==> config.mk <==
export PLATFORM = asap7
export DESIGN_NAME = range_stream_reader
export DESIGN_NICKNAME = d
export VERILOG_FILES = /design/src/rtl/range_stream_reader.sv
export SDC_FILE = /design/constraint.sdc
export NUM_CORES = 1
export LEC_CHECK = 0
export BUFFER_PORTS_ARGS = -buffer_cell BUFx2_ASAP7_75t_R
export CAP_MARGIN = 20
export CORE_ASPECT_RATIO = 1.4
export CORE_MARGIN = 2
export CORE_UTILIZATION = 35
export CORNER = BC
export CTS_CLUSTER_SIZE = 20
export DETAILED_ROUTE_END_ITERATION = 8
export HOLD_SLACK_MARGIN = 10.0
export PLACE_DENSITY = 0.53
export SYNTH_ARGS = -nofsm -noshare
export SYNTH_HDL_FRONTEND = slang
export SYNTH_SLANG_ARGS = --single-unit
==> constraint.sdc <==
# times in ps, capacitances in fF
create_clock -name clk -period 250 [get_ports clk]
set_input_delay 12.5 -clock clk [delete_from_list [all_inputs] [get_ports clk]]
set_output_delay 12.5 -clock clk [all_outputs]
set_load 5 [all_outputs]
==> src/rtl/range_stream_reader.sv <==
// range_stream_reader
//   Circular queue of DW-bit entries filled through a push port. A range
//   command [cmd_start, cmd_end] (signed offsets from the queue head) is
//   streamed out one entry per beat on a valid/ready handshake, with
//   out_last marking the final offset.
//
// Ports
//   clk, rst             clock, asynchronous active-high reset
//   push_valid/push_data append an entry at the tail
//   push_overflow        one-cycle pulse after a push was dropped (queue full)
//   cmd_valid/cmd_ready  range command handshake (ready only in IDLE)
//   cmd_start/cmd_end    signed first/last offset from head, inclusive
//   cmd_err              one-cycle pulse after an invalid command is accepted
//   out_valid/out_ready  stream handshake
//   out_data/out_last    entry at head+cur, final-beat flag
//   q_size               registered entry count
//
// Build option
//   RANGE_STREAM_POP_EN  when defined, a completed command with start==0
//                        removes the streamed entries from the queue head.
//
// States
//   S_IDLE   | waiting for a command, cmd_ready high
//   S_STREAM | emitting beats cur..last, head pointer frozen
module range_stream_reader #(
  parameter int DEPTH = 8,
  parameter int DW    = 32
) (
  input  logic                     clk,
  input  logic                     rst,
  input  logic                     push_valid,
  input  logic [DW-1:0]            push_data,
  output logic                     push_overflow,
  input  logic                     cmd_valid,
  output logic                     cmd_ready,
  input  logic signed [31:0]       cmd_start,
  input  logic signed [31:0]       cmd_end,
  output logic                     cmd_err,
  output logic                     out_valid,
  input  logic                     out_ready,
  output logic [DW-1:0]            out_data,
  output logic                     out_last,
  output logic [$clog2(DEPTH):0]   q_size
);

  localparam int AW = $clog2(DEPTH);
  localparam int CW = AW + 1;

  localparam logic [0:0] S_IDLE   = 1'b0;
  localparam logic [0:0] S_STREAM = 1'b1;

  logic [0:0]    state_q, state_d;
  logic [AW-1:0] hd_q, hd_d;
  logic [AW-1:0] tl_q, tl_d;
  logic [CW-1:0] cnt_q, cnt_d;
  logic [AW-1:0] cur_q, cur_d;
  logic [AW-1:0] last_q, last_d;
  logic          err_q, err_d;
  logic          ovf_q, ovf_d;

  logic [DW-1:0] mem [DEPTH];

  logic          push_acc;
  logic          range_ok;
  logic [31:0]   cnt_ext;
  logic [31:0]   end_u;
  logic [AW-1:0] rd_idx;
  logic [CW-1:0] pop_amt;

`ifdef RANGE_STREAM_POP_EN
  logic pop_q, pop_d;
`endif

  always_comb begin
    state_d  = state_q;
    hd_d     = hd_q;
    tl_d     = tl_q;
    cur_d    = cur_q;
    last_d   = last_q;
    err_d    = 1'b0;
    pop_amt  = '0;
`ifdef RANGE_STREAM_POP_EN
    pop_d    = pop_q;
`endif

    // Fullness is judged on the registered count, so a pop completing this
    // cycle does not make room for a same-cycle push.
    push_acc = push_valid && (cnt_q < CW'(DEPTH));
    ovf_d    = push_valid && !push_acc;
    if (push_acc) tl_d = tl_q + AW'(1);

    cnt_ext  = {{(32-CW){1'b0}}, cnt_q};
    end_u    = cmd_end;
    range_ok = !cmd_start[31] && !cmd_end[31] && (cmd_start <= cmd_end) &&
               (end_u < cnt_ext);

    case (state_q)
      S_IDLE: begin
        if (cmd_valid) begin
          if (range_ok) begin
            // end < cnt <= DEPTH, so both offsets fit in a pointer.
            cur_d   = cmd_start[AW-1:0];
            last_d  = cmd_end[AW-1:0];
            state_d = S_STREAM;
`ifdef RANGE_STREAM_POP_EN
            pop_d   = (cmd_start == 32'sd0);
`endif
          end else begin
            err_d = 1'b1;
          end
        end
      end
      S_STREAM: begin
        if (out_ready) begin
          if (cur_q == last_q) begin
            state_d = S_IDLE;
`ifdef RANGE_STREAM_POP_EN
            if (pop_q) begin
              hd_d    = hd_q + last_q + AW'(1);
              pop_amt = CW'(last_q) + CW'(1);
            end
`endif
          end else begin
            cur_d = cur_q + AW'(1);
          end
        end
      end
      default: state_d = S_IDLE;
    endcase

    cnt_d = cnt_q + CW'(push_acc) - pop_amt;
  end

  always_ff @(posedge clk or posedge rst) begin
    if (rst) begin
      state_q <= S_IDLE;
      hd_q    <= '0;
      tl_q    <= '0;
      cnt_q   <= '0;
      cur_q   <= '0;
      last_q  <= '0;
      err_q   <= 1'b0;
      ovf_q   <= 1'b0;
    end else begin
      state_q <= state_d;
      hd_q    <= hd_d;
      tl_q    <= tl_d;
      cnt_q   <= cnt_d;
      cur_q   <= cur_d;
      last_q  <= last_d;
      err_q   <= err_d;
      ovf_q   <= ovf_d;
    end
  end

`ifdef RANGE_STREAM_POP_EN
  always_ff @(posedge clk or posedge rst) begin
    if (rst) pop_q <= 1'b0;
    else     pop_q <= pop_d;
  end
`endif

  // Storage needs no reset; reads are gated by the FSM.
  always_ff @(posedge clk) begin
    if (push_acc) mem[tl_q] <= push_data;
  end

  assign rd_idx        = hd_q + cur_q;
  assign cmd_ready     = (state_q == S_IDLE);
  assign out_valid     = (state_q == S_STREAM);
  assign out_data      = out_valid ? mem[rd_idx] : '0;
  assign out_last      = out_valid && (cur_q == last_q);
  assign cmd_err       = err_q;
  assign push_overflow = ovf_q;
  assign q_size        = cnt_q;

endmodule

==> metrics, run 1 <==
post-synth top area share=a little under two fifths; portion of total power attributed to sequential cells=33.0%; Static Leak=between 150 and 200 nW; r2r setup slk=approximately 2.9 ps; flip-flop and latch count after synthesis=~270; die width=23.9 um; fraction of final layout cells sized beyond drive strength 1=approximately 34%; sum of routed wire length over all layers=4740 um; placed insts=between 1500 and 2000; WL/cell=roughly 2.2 um; number of nets in the final layout=approximately 2000; share of flip-flops with an asynchronous set or reset after synthesis=5.88%; hold worst-path end=cur_q[2]; Post-Route Setup TNS=-747 ps; I/O pins=between 100 and 150; path class of the lowest-slack min-delay path=in2reg; routed via count=14313; TritonCTS clock tree=done; final hold violations=0; depth of the worst hold-timing path=5; largest vdd supply drop=0.00732 V; Yosys top cell by area=DFFHQNx1_ASAP7_75t_R; Total Die Area=around 760 um2; library cell with the highest instance count after synthesis=AO21x1_ASAP7_75t_R; count of pins over their slew limit=0; biggest fanout along the worst timing path=16; number of placement rows=102; clock group share of total power=between 20% and 30%; total setup violations reported at the end of the flow=32; transition time at the pin with the least slew margin=83.4 ps; CTS H-tree depth=1; Port-buffer cells=around 140; RSZ-0062 raised after global routing=yes; Yosys Warn Count=1; kind of start point of the critical path=register; gate count after technology mapping=between 1500 and 2000; wire length of the first global-routing pass=between 7000 and 8000 um; footprint of the multi-input gates=about 99 um2; vias per inst=roughly 6.7; crit path setup slack, layout=-27.9 ps; fin crit period=278 ps; count of clock tree sinks=between 200 and 300; number of global-route vias before repair=about 13000; area grow syn2layout=21.6%; top post-synthesis cells by area=DFFHQNx1_ASAP7_75t_R (38%), AO21x1_ASAP7_75t_R (12%), NOR2x1_ASAP7_75t_R (12%); cell internal power dissipation=between 0.003 and 0.004 W; ys flop type=DFFHQNx1_ASAP7_75t_R; detailed router's first-iteration violation count=around 350; master cell of the clock root buffer=BUFx8_ASAP7_75t_R; latest clock arrival within the worst-skew pair=roughly 70 ps; antenna cells=0; # DRC=0; Core Area=approximately 550 um2; number of max-cap violations=0; number of filler instances in the final layout=roughly 2900; Vert. Die Dim=31.9 um; share of the core filled with cells=a little over two fifths; sequential cell area=80.7 um2; Clock Skew=just over 7 ps; required time of the critical path=roughly 240 ps; crit end category=output port; Overall Global Routing Usage=under 10%; Worst Reg-to-Reg Cells=10; final weighted congestion in routability-driven placement=around 0.55; min-delay src=cmd_start[2]; estimated wirelength of the detail-placed design=between 2000 and 3000 um; largest net degree at the start of global routing=slightly below 50; maximum buffer depth of the clock tree=3; most used standard cells in the synthesized netlist=AO21x1_ASAP7_75t_R (263), NOR2x1_ASAP7_75t_R (260), DFFHQNx1_ASAP7_75t_R (256); origin of the critical flop-to-flop path=q_size[3]; Num CTS Buffers=17; First-pass DRT Iterations=4; highest attainable clock frequency=3600 MHz; reg2reg end=last_q[2]; failing checks=negative setup slack; final worst-path cycle share=111%; Post-Synthesis Mean Instance Area=0.123 um2; status=complete, but fails checks; switching part of the total power=~33%; combinational cell fraction of total power=43.6%; Arrival @ worst endpoint=~270 ps; critical setup path kind=reg2out; Pwr Density=between 20000 and 25000 mW/mm2; number of unique standard cell types used by synthesis=35; Psw=between 0.0015 and 0.002 W; antenna-violating nets left=0; Remaining Overflow, GRT=0; area of the mapped netlist=~190 um2; Starting Density=between 30% and 40%; number of non-filler instances in the completed layout=between 2000 and 2500; Slew HR=approximately 74%; clock-pin slew on the worst setup and hold paths=17 ps; sequential element share of the synthesized area=41.4%
[cells in the final DEF (no fill, tap or decap), drive strengths merged]
cell,n
XNOR2,26
OAI21,6
AO31,1
AOI22,3
NOR2,260
OA211,140
NAND2,142
MAJ,6
AND2,8
AND4,5
AO221,4
AND3,43
AO21,263
OR5,3
AND5,5
INV,182
BUF,438
DFFHQN,256
OA21,10
OR3,72
TIEHI,16
OA22,1
AOI21,1
XOR2,5
OR2,3
AO22,5
OR4,10
DFFASRHQN,16
NAND3,1
[power by group through the flow]
stage	Clock [W]	Sequential (W)	Combinational [W]
after floorplan	0	0.00170	0.00143
after global placement	0	0.00170	0.00177
after detailed placement	0	0.00170	0.00177
after CTS	0.00119	0.00165	0.00197
after global routing	0.00123	0.00165	0.00227
final	0.00117	0.00165	0.00218
[registers in the layout, summed over array words and instances (netlist names)]
name / cells
q_size: 4
last_q: 3
out_valid: 1
push_overflow: 1
cmd_err: 1
tl_q: 3
mem: 256
cur_q: 3
[routing by layer]
metal / routed length, um / GRT usage [%] / vias up
M1: - / - / 5905
M2: 1940 / 16.4 / 7779
M3: 2330 / 14.7 / 551
M4: 366 / 2.16 / 78
M5: 107 / 1.31 / 0
M6: 0 / 0 / 0
M7: 0 / 0 / -
[cell families (layout without fill, tap and decap cells)]
group / Yosys count / in the layout / share of synthesized area [%]
other: 1 / 16 / 0.0225
buffers and inverters: 291 / 620 / 8.25
flip-flops: 272 / 272 / 41.4
adder cells (fa/ha/maj): 6 / 6 / 0.404
AND/OR/NAND/NOR: 552 / 552 / 25.2
AO/OA/AOI/OAI: 434 / 434 / 22.2
XOR/XNOR: 31 / 31 / 2.55
[layout make-up]
type	count	share of cell area [%]
multi-input combinational	1023	42.0
sequential	272	34.1
timing repair buffer	419	15.5
inverter	180	3.35
tap	204	2.51
clock buffer	19	2.18
tie	16	0.295
clock inverter	2	0.111
[critical path, cell delays in order, from the launching register on]
cell,delay [ps]
DFFASRHQNx1_ASAP7_75t_R,43
BUFx10_ASAP7_75t_R,23
BUFx4f_ASAP7_75t_R,22
BUFx8_ASAP7_75t_R,23
OA211x2_ASAP7_75t_R,23
OR3x1_ASAP7_75t_R,20
AND3x1_ASAP7_75t_R,14
BUFx3_ASAP7_75t_R,18
[metrics by stage]
step           hold slack, ps  worst slack [ps]  instance area [um2]  power [W]
3_3_place_gp             26.6             0.105                  211    0.00347
5_1_grt                  10.1             -36.1                  237    0.00515
3_5_place_dp             26.5             0.275                  211    0.00347
6_report                 9.63             -27.9                  237    0.00500
2_1_floorplan            11.8              2.81                  195    0.00314
4_1_cts                  10.7             -23.8                  233    0.00481
[worst max path at each step]
stage,endpoint,start,cells after the start
finish,out_data[22],cur_q[1],7
CTS,out_data[30],cur_q[1],7
global placement,cur_q[2],cmd_end[7],11
global route,out_data[0],cur_q[1],8
floorplan,cur_q[1],q_size[3],11
detailed placement,cur_q[2],cmd_end[27],11
[repair_timing]
item                                    CTS  global route
endpoints found under the setup margin   32            34
hold endpoints to repair                286             0
gates resized for setup                  38            35
pin swaps                                 5            14
hold buffers                            200             0
setup buffers                             3             9
gates cloned                              3             9
Power figures use the tool's default switching activity.
==> run 2, diff against run 1 <==
--- a/config.mk
+++ b/config.mk
@@ -14,7 +14,7 @@
 export CTS_CLUSTER_SIZE = 20
 export DETAILED_ROUTE_END_ITERATION = 8
 export HOLD_SLACK_MARGIN = 10.0
-export PLACE_DENSITY = 0.53
+export PLACE_DENSITY = 0.51
 export SYNTH_ARGS = -nofsm -noshare
 export SYNTH_HDL_FRONTEND = slang
 export SYNTH_SLANG_ARGS = --single-unit
==> constraint.sdc (replaced) <==
# times in ps, capacitances in fF
create_clock -name clk -period 350 [get_ports clk]
set_input_delay 17.5 -clock clk [delete_from_list [all_inputs] [get_ports clk]]
set_output_delay 17.5 -clock clk [all_outputs]
set_load 5 [all_outputs]
==> metrics, run 2 (synthesis results as in run 1) <==
status=complete, no violations; highest attainable clock frequency=between 3000 and 4000 MHz; transition time at the pin with the least slew margin=around 150 ps; total setup violations reported at the end of the flow=0; count of clock tree sinks=roughly 270; hold worst-path end=mem[6][7]; RSZ-0062 raised after global routing=no; maximum buffer depth of the clock tree=3; top library cells by usage in the layout, fill and taps aside=BUFx2_ASAP7_75t_R (327), AO21x1_ASAP7_75t_R (263), NOR2x1_ASAP7_75t_R (258); vias per inst=6.71; min-delay src=push_data[7]; number of nets in the final layout=approximately 2000; Core Area=547 um2; Slew HR=between 50% and 60%; master cell of the clock root buffer=BUFx8_ASAP7_75t_R; kind of start point of the critical path=register; crit end category=output port; latest clock arrival within the worst-skew pair=~65 ps; biggest fanout along the worst timing path=32; final weighted congestion in routability-driven placement=about 0.55; Worst Reg-to-Reg Cells=8; CTS H-tree depth=1; I/O pins=142; estimated wirelength of the detail-placed design=around 2800 um; WL/cell=2.15 um; required time of the critical path=about 330 ps; Vert. Die Dim=between 30 and 40 um; fraction of final layout cells sized beyond drive strength 1=31.5%; largest net degree at the start of global routing=87; highest-delay cell along the critical path=DFFASRHQNx1_ASAP7_75t_R; final worst-path cycle share=between 90% and 100%; Arrival @ worst endpoint=~310 ps; Static Leak=147 nW; critical setup path kind=reg2out; Starting Density=between 30% and 40%; Num CTS Buffers=17; reg2reg end=mem[3][22]; critical path's largest stage delay=59 ps; largest vdd supply drop=around 0.0045 V; sum of routed wire length over all layers=between 4000 and 5000 um; Overall Global Routing Usage=6.89%; crit-path leading delay family=buffers and inverters; number of placement rows=102; r2r setup slk=73 ps; die width=between 20 and 25 um; fin crit period=between 300 and 400 ps; antenna-violating nets left=0; Fin Hold WS=approximately 11 ps; origin of the critical flop-to-flop path=q_size[3]; number of max-cap violations=0; detailed router's first-iteration violation count=336; depth of the worst hold-timing path=5; wire length of the first global-routing pass=between 6000 and 7000 um; post-CTS sizing=0; antenna cells=0; First-pass DRT Iterations=4; Pwr Density=14300 mW/mm2; area grow syn2layout=16.5%; number of filler instances in the final layout=2849; Post-Route Setup TNS=0 ps; # DRC=0; clock-pin slew on the worst setup and hold paths=roughly 15 ps; Setup Buffers After CTS=0; routed via count=about 14000; CP Cell Sequence=BUFx6f -> BUFx3 -> NAND2x1 -> OA211x2 -> OR3x1 -> AND3x1 -> BUFx2; count of pins over their slew limit=0; Port-buffer cells=approximately 140; leading cell type in the layout, fill and taps excluded=BUFx2_ASAP7_75t_R; TritonCTS clock tree=done; number of global-route vias before repair=12809; final hold violations=0; critical path depth in cells=7; Total Die Area=between 700 and 800 um2; sum of buffers and inverters on the critical path=3; number of flip-flops under the largest register name=roughly 260; Remaining Overflow, GRT=0; path class of the lowest-slack min-delay path=in2reg; Clock Skew=6.19 ps; Most flops, register=mem
## run 2: cell types whose count changed in the layout (fill, tap and decap cells not counted), sizes merged
cell	delta
CKINVDC	+1
BUF	-62
INV	-2
## run 2: stage by stage
stage | instances | power [W] | setup WS, ps | area (um2) | util, %
6_report | 2072 | 0.00324 | 22.9 | 227 | 41.5
5_1_grt | 2072 | 0.00335 | 11.5 | 227 | 41.5
4_1_cts | 2072 | 0.00327 | 26.6 | 227 | 41.5
3_5_place_dp | 1868 | 0.00244 | 76.7 | 208 | 38.0
3_3_place_gp | 1868 | 0.00244 | 77.3 | 208 | 38.0
2_1_floorplan | 1602 | 0.00224 | 95.3 | 195 | -
## run 2: area by class of cell
type | count | area, um2 | share of cell area (%)
multi-input combinational | 1023 | 98.8 | 43.5
sequential | 272 | 80.7 | 35.6
timing repair buffer | 357 | 27.5 | 12.1
inverter | 180 | 7.87 | 3.47
tap | 204 | 5.95 | 2.62
clock buffer | 19 | 5.16 | 2.27
tie | 16 | 0.700 | 0.308
clock inverter | 1 | 0.321 | 0.141
## run 2: metal layers
layer	routed length, um	track usage (%)	vias up
M6	3	0	0
M2	1900	16.1	7590
M5	94	1.13	2
M4	311	2.04	66
M3	2140	14.2	464
M1	-	-	5780
M7	0	0	-
## run 2: what timing repair did
item,4_1_cts,5_1_grt
setup endpoints to repair,0,0
endpoints found under the hold margin,285,0
hold buffers,184,0
## run 2: power breakdown
group / leakage [nW] / internal, W / switching [W]
combinational: 108 / 0.000583 / 0.000643
clock: 5.20 / 0.000413 / 0.000407
sequential: 33.6 / 0.00117 / 0.0000282
## run 2: worst max path at each step
stage                        end         from  slack [ps]
global placement        cur_q[2]   cmd_end[7]          77
finish              out_data[15]     cur_q[1]          23
detailed placement      cur_q[2]  cmd_end[12]          77
floorplan               cur_q[1]    q_size[3]          95
CTS                  out_data[7]     cur_q[1]          27
global route        out_data[14]     cur_q[1]          12
## run 2: tightest hold or removal path, delay by kind of cell
family                 cells  cell delay [ps]
buffers and inverters      4               54
AO/OA/AOI/OAI              1               17
==> run 3, diff against run 2 <==
--- a/config.mk
+++ b/config.mk
@@ -7,14 +7,17 @@
 export LEC_CHECK = 0
 export BUFFER_PORTS_ARGS = -buffer_cell BUFx2_ASAP7_75t_R
 export CAP_MARGIN = 20
+export CELL_PAD_IN_SITES_DETAIL_PLACEMENT = 0
+export CELL_PAD_IN_SITES_GLOBAL_PLACEMENT = 1
 export CORE_ASPECT_RATIO = 1.4
-export CORE_MARGIN = 2
+export CORE_MARGIN = 0.75
 export CORE_UTILIZATION = 35
 export CORNER = BC
 export CTS_CLUSTER_SIZE = 20
 export DETAILED_ROUTE_END_ITERATION = 8
 export HOLD_SLACK_MARGIN = 10.0
-export PLACE_DENSITY = 0.51
+export PLACE_DENSITY = 0.61
+export RECOVER_POWER = 25
 export SYNTH_ARGS = -nofsm -noshare
 export SYNTH_HDL_FRONTEND = slang
 export SYNTH_SLANG_ARGS = --single-unit
==> metrics, run 3 (synthesis results as in run 1) <==
status=complete, no violations; Total Die Area=between 600 and 700 um2; maximum buffer depth of the clock tree=3; Slew HR=36.1%; Fin Hold WS=between 10 and 15 ps; Core Area=between 500 and 600 um2; First-pass DRT Iterations=4; crit-path leading delay family=flip-flops; highest attainable clock frequency=3110 MHz; routed via count=~14000; Static Leak=148 nW; wire length of the first global-routing pass=6760 um; number of max-cap violations=0; post-route total power=0.00333 W; placed insts=between 1500 and 2000; area grow syn2layout=17.2%; leading cell type in the layout, fill and taps excluded=BUFx2_ASAP7_75t_R; count of pins over their slew limit=0; r2r setup slk=about 46 ps; die width=around 21 um; number of flip-flops under the largest register name=~260; number of nets in the final layout=a little under 2000; largest net degree at the start of global routing=70; Clock Skew=6.37 ps; Most flops, register=mem; Pwr Density=approximately 15000 mW/mm2; final weighted congestion in routability-driven placement=0.536; final worst-path cycle share=91.9%; CP Cell Sequence=BUFx6f -> BUFx3 -> NAND2x1 -> OA211x2 -> OR3x1 -> AND3x1 -> BUFx2; sum of buffers and inverters on the critical path=3; Num CTS Buffers=17; highest-delay cell along the critical path=DFFASRHQNx1_ASAP7_75t_R; RSZ-0062 raised after global routing=no; fin crit period=around 320 ps; vias per inst=6.61; count of clock tree sinks=272; number of global-route vias before repair=roughly 13000; WL/cell=between 2 and 2.5 um; final hold violations=0; reg2reg end=mem[6][9]; Starting Density=roughly a third; biggest fanout along the worst timing path=17; routed length on M3=roughly 2100 um; fraction of final layout cells sized beyond drive strength 1=a little under a third; Worst Reg-to-Reg Cells=6; master cell of the clock root buffer=BUFx8_ASAP7_75t_R; largest vdd supply drop=between 0.005 and 0.006 V; estimated wirelength of the detail-placed design=approximately 2700 um; path class of the lowest-slack min-delay path=in2reg; required time of the critical path=approximately 330 ps; Vert. Die Dim=between 20 and 30 um; sum of routed wire length over all layers=roughly 4300 um; Arrival @ worst endpoint=just over 300 ps; antenna-violating nets left=0; crit end category=output port; kind of start point of the critical path=register; antenna cells=0; Post-Route Setup TNS=0 ps; TritonCTS clock tree=done; wire length on M4=274 um; number of placement rows=between 100 and 150; clock-pin slew on the worst setup and hold paths=approximately 13 ps; critical path's largest stage delay=between 80 and 90 ps; top library cells by usage in the layout, fill and taps aside=BUFx2_ASAP7_75t_R (339), AO21x1_ASAP7_75t_R (263), NOR2x1_ASAP7_75t_R (258); hold worst-path end=mem[4][4]; detailed router's first-iteration violation count=approximately 240; DRT M2 WL=between 1500 and 2000 um; origin of the critical flop-to-flop path=tl_q[2]; critical setup path kind=reg2out; share of the core filled with cells=between 40% and 50%; Overall Global Routing Usage=about 8.2%; I/O pins=between 100 and 150; number of non-filler instances in the completed layout=around 2100; latest clock arrival within the worst-skew pair=between 60 and 70 ps; Remaining Overflow, GRT=0; depth of the worst hold-timing path=5; total setup violations reported at the end of the flow=0; Port-buffer cells=between 100 and 150; number of filler instances in the final layout=~2900; CTS H-tree depth=1; transition time at the pin with the least slew margin=between 200 and 250 ps; # DRC=0; min-delay src=push_data[4]
[run 3: power by group]
part	internal, W	switching [W]	leakage (nW)	total [W]
logic	0.000615	0.000647	109	0.00126
clock network	0.000454	0.000419	5.73	0.000873
registers	0.00117	0.0000243	33.6	0.00119
[run 3: how the worst max path moves through the flow]
stage | cells past startpoint | end | startpoint | slack [ps]
2_1_floorplan | 11 | cur_q[1] | q_size[3] | 95
3_5_place_dp | 10 | cur_q[2] | cmd_end[7] | 77
6_report | 7 | out_data[22] | cur_q[1] | 28
3_3_place_gp | 10 | cur_q[2] | cmd_end[7] | 77
5_1_grt | 7 | out_data[21] | cur_q[1] | 16
4_1_cts | 7 | out_data[21] | cur_q[1] | 25
[run 3: worst reg2reg max path, delay by kind of cell, from the launching register on]
kind                   cells  stage delay, ps
buffers and inverters      3             109
DFF                        1              57
AOI/OAI and AO/OA          1              17
and+or+nand+nor            2             118
[run 3: what timing repair did]
action,in CTS,in global routing
resized for setup,0,0
hold buffers,191,1
setup buffers,0,0
endpoints found under the hold margin,285,6
[run 3: stage by stage]
step | worst slack [ps] | area (um2)
after floorplan | 95.3 | 195
after global placement | 76.5 | 209
after detailed placement | 76.9 | 209
after CTS | 25.1 | 229
after global routing | 15.8 | 228
final | 28.3 | 228
[run 3: cell type report]
cell class | instances | area [um2] | share of cell area [%]
clock buffer | 20 | 5.60 | 2.45
clock inverter | 2 | 0.204 | 0.0894
inverter | 180 | 7.87 | 3.45
multi-input combinational | 1023 | 98.1 | 43.0
sequential | 272 | 80.7 | 35.4
tap | 206 | 6.01 | 2.63
tie | 16 | 0.700 | 0.307
timing repair buffer | 376 | 29.1 | 12.7
[run 3: per-layer routing]
layer / part of all wire, % / GRT usage (%) / vias to the layer above
M2: 42 / 18.9 / 7518
M1: - / - / 5820
M4: 6.4 / 1.82 / 64
M3: 50 / 17.8 / 444
M6: 0 / 0 / 0
M5: 1.6 / 1.15 / 0
M7: 0 / 0 / -
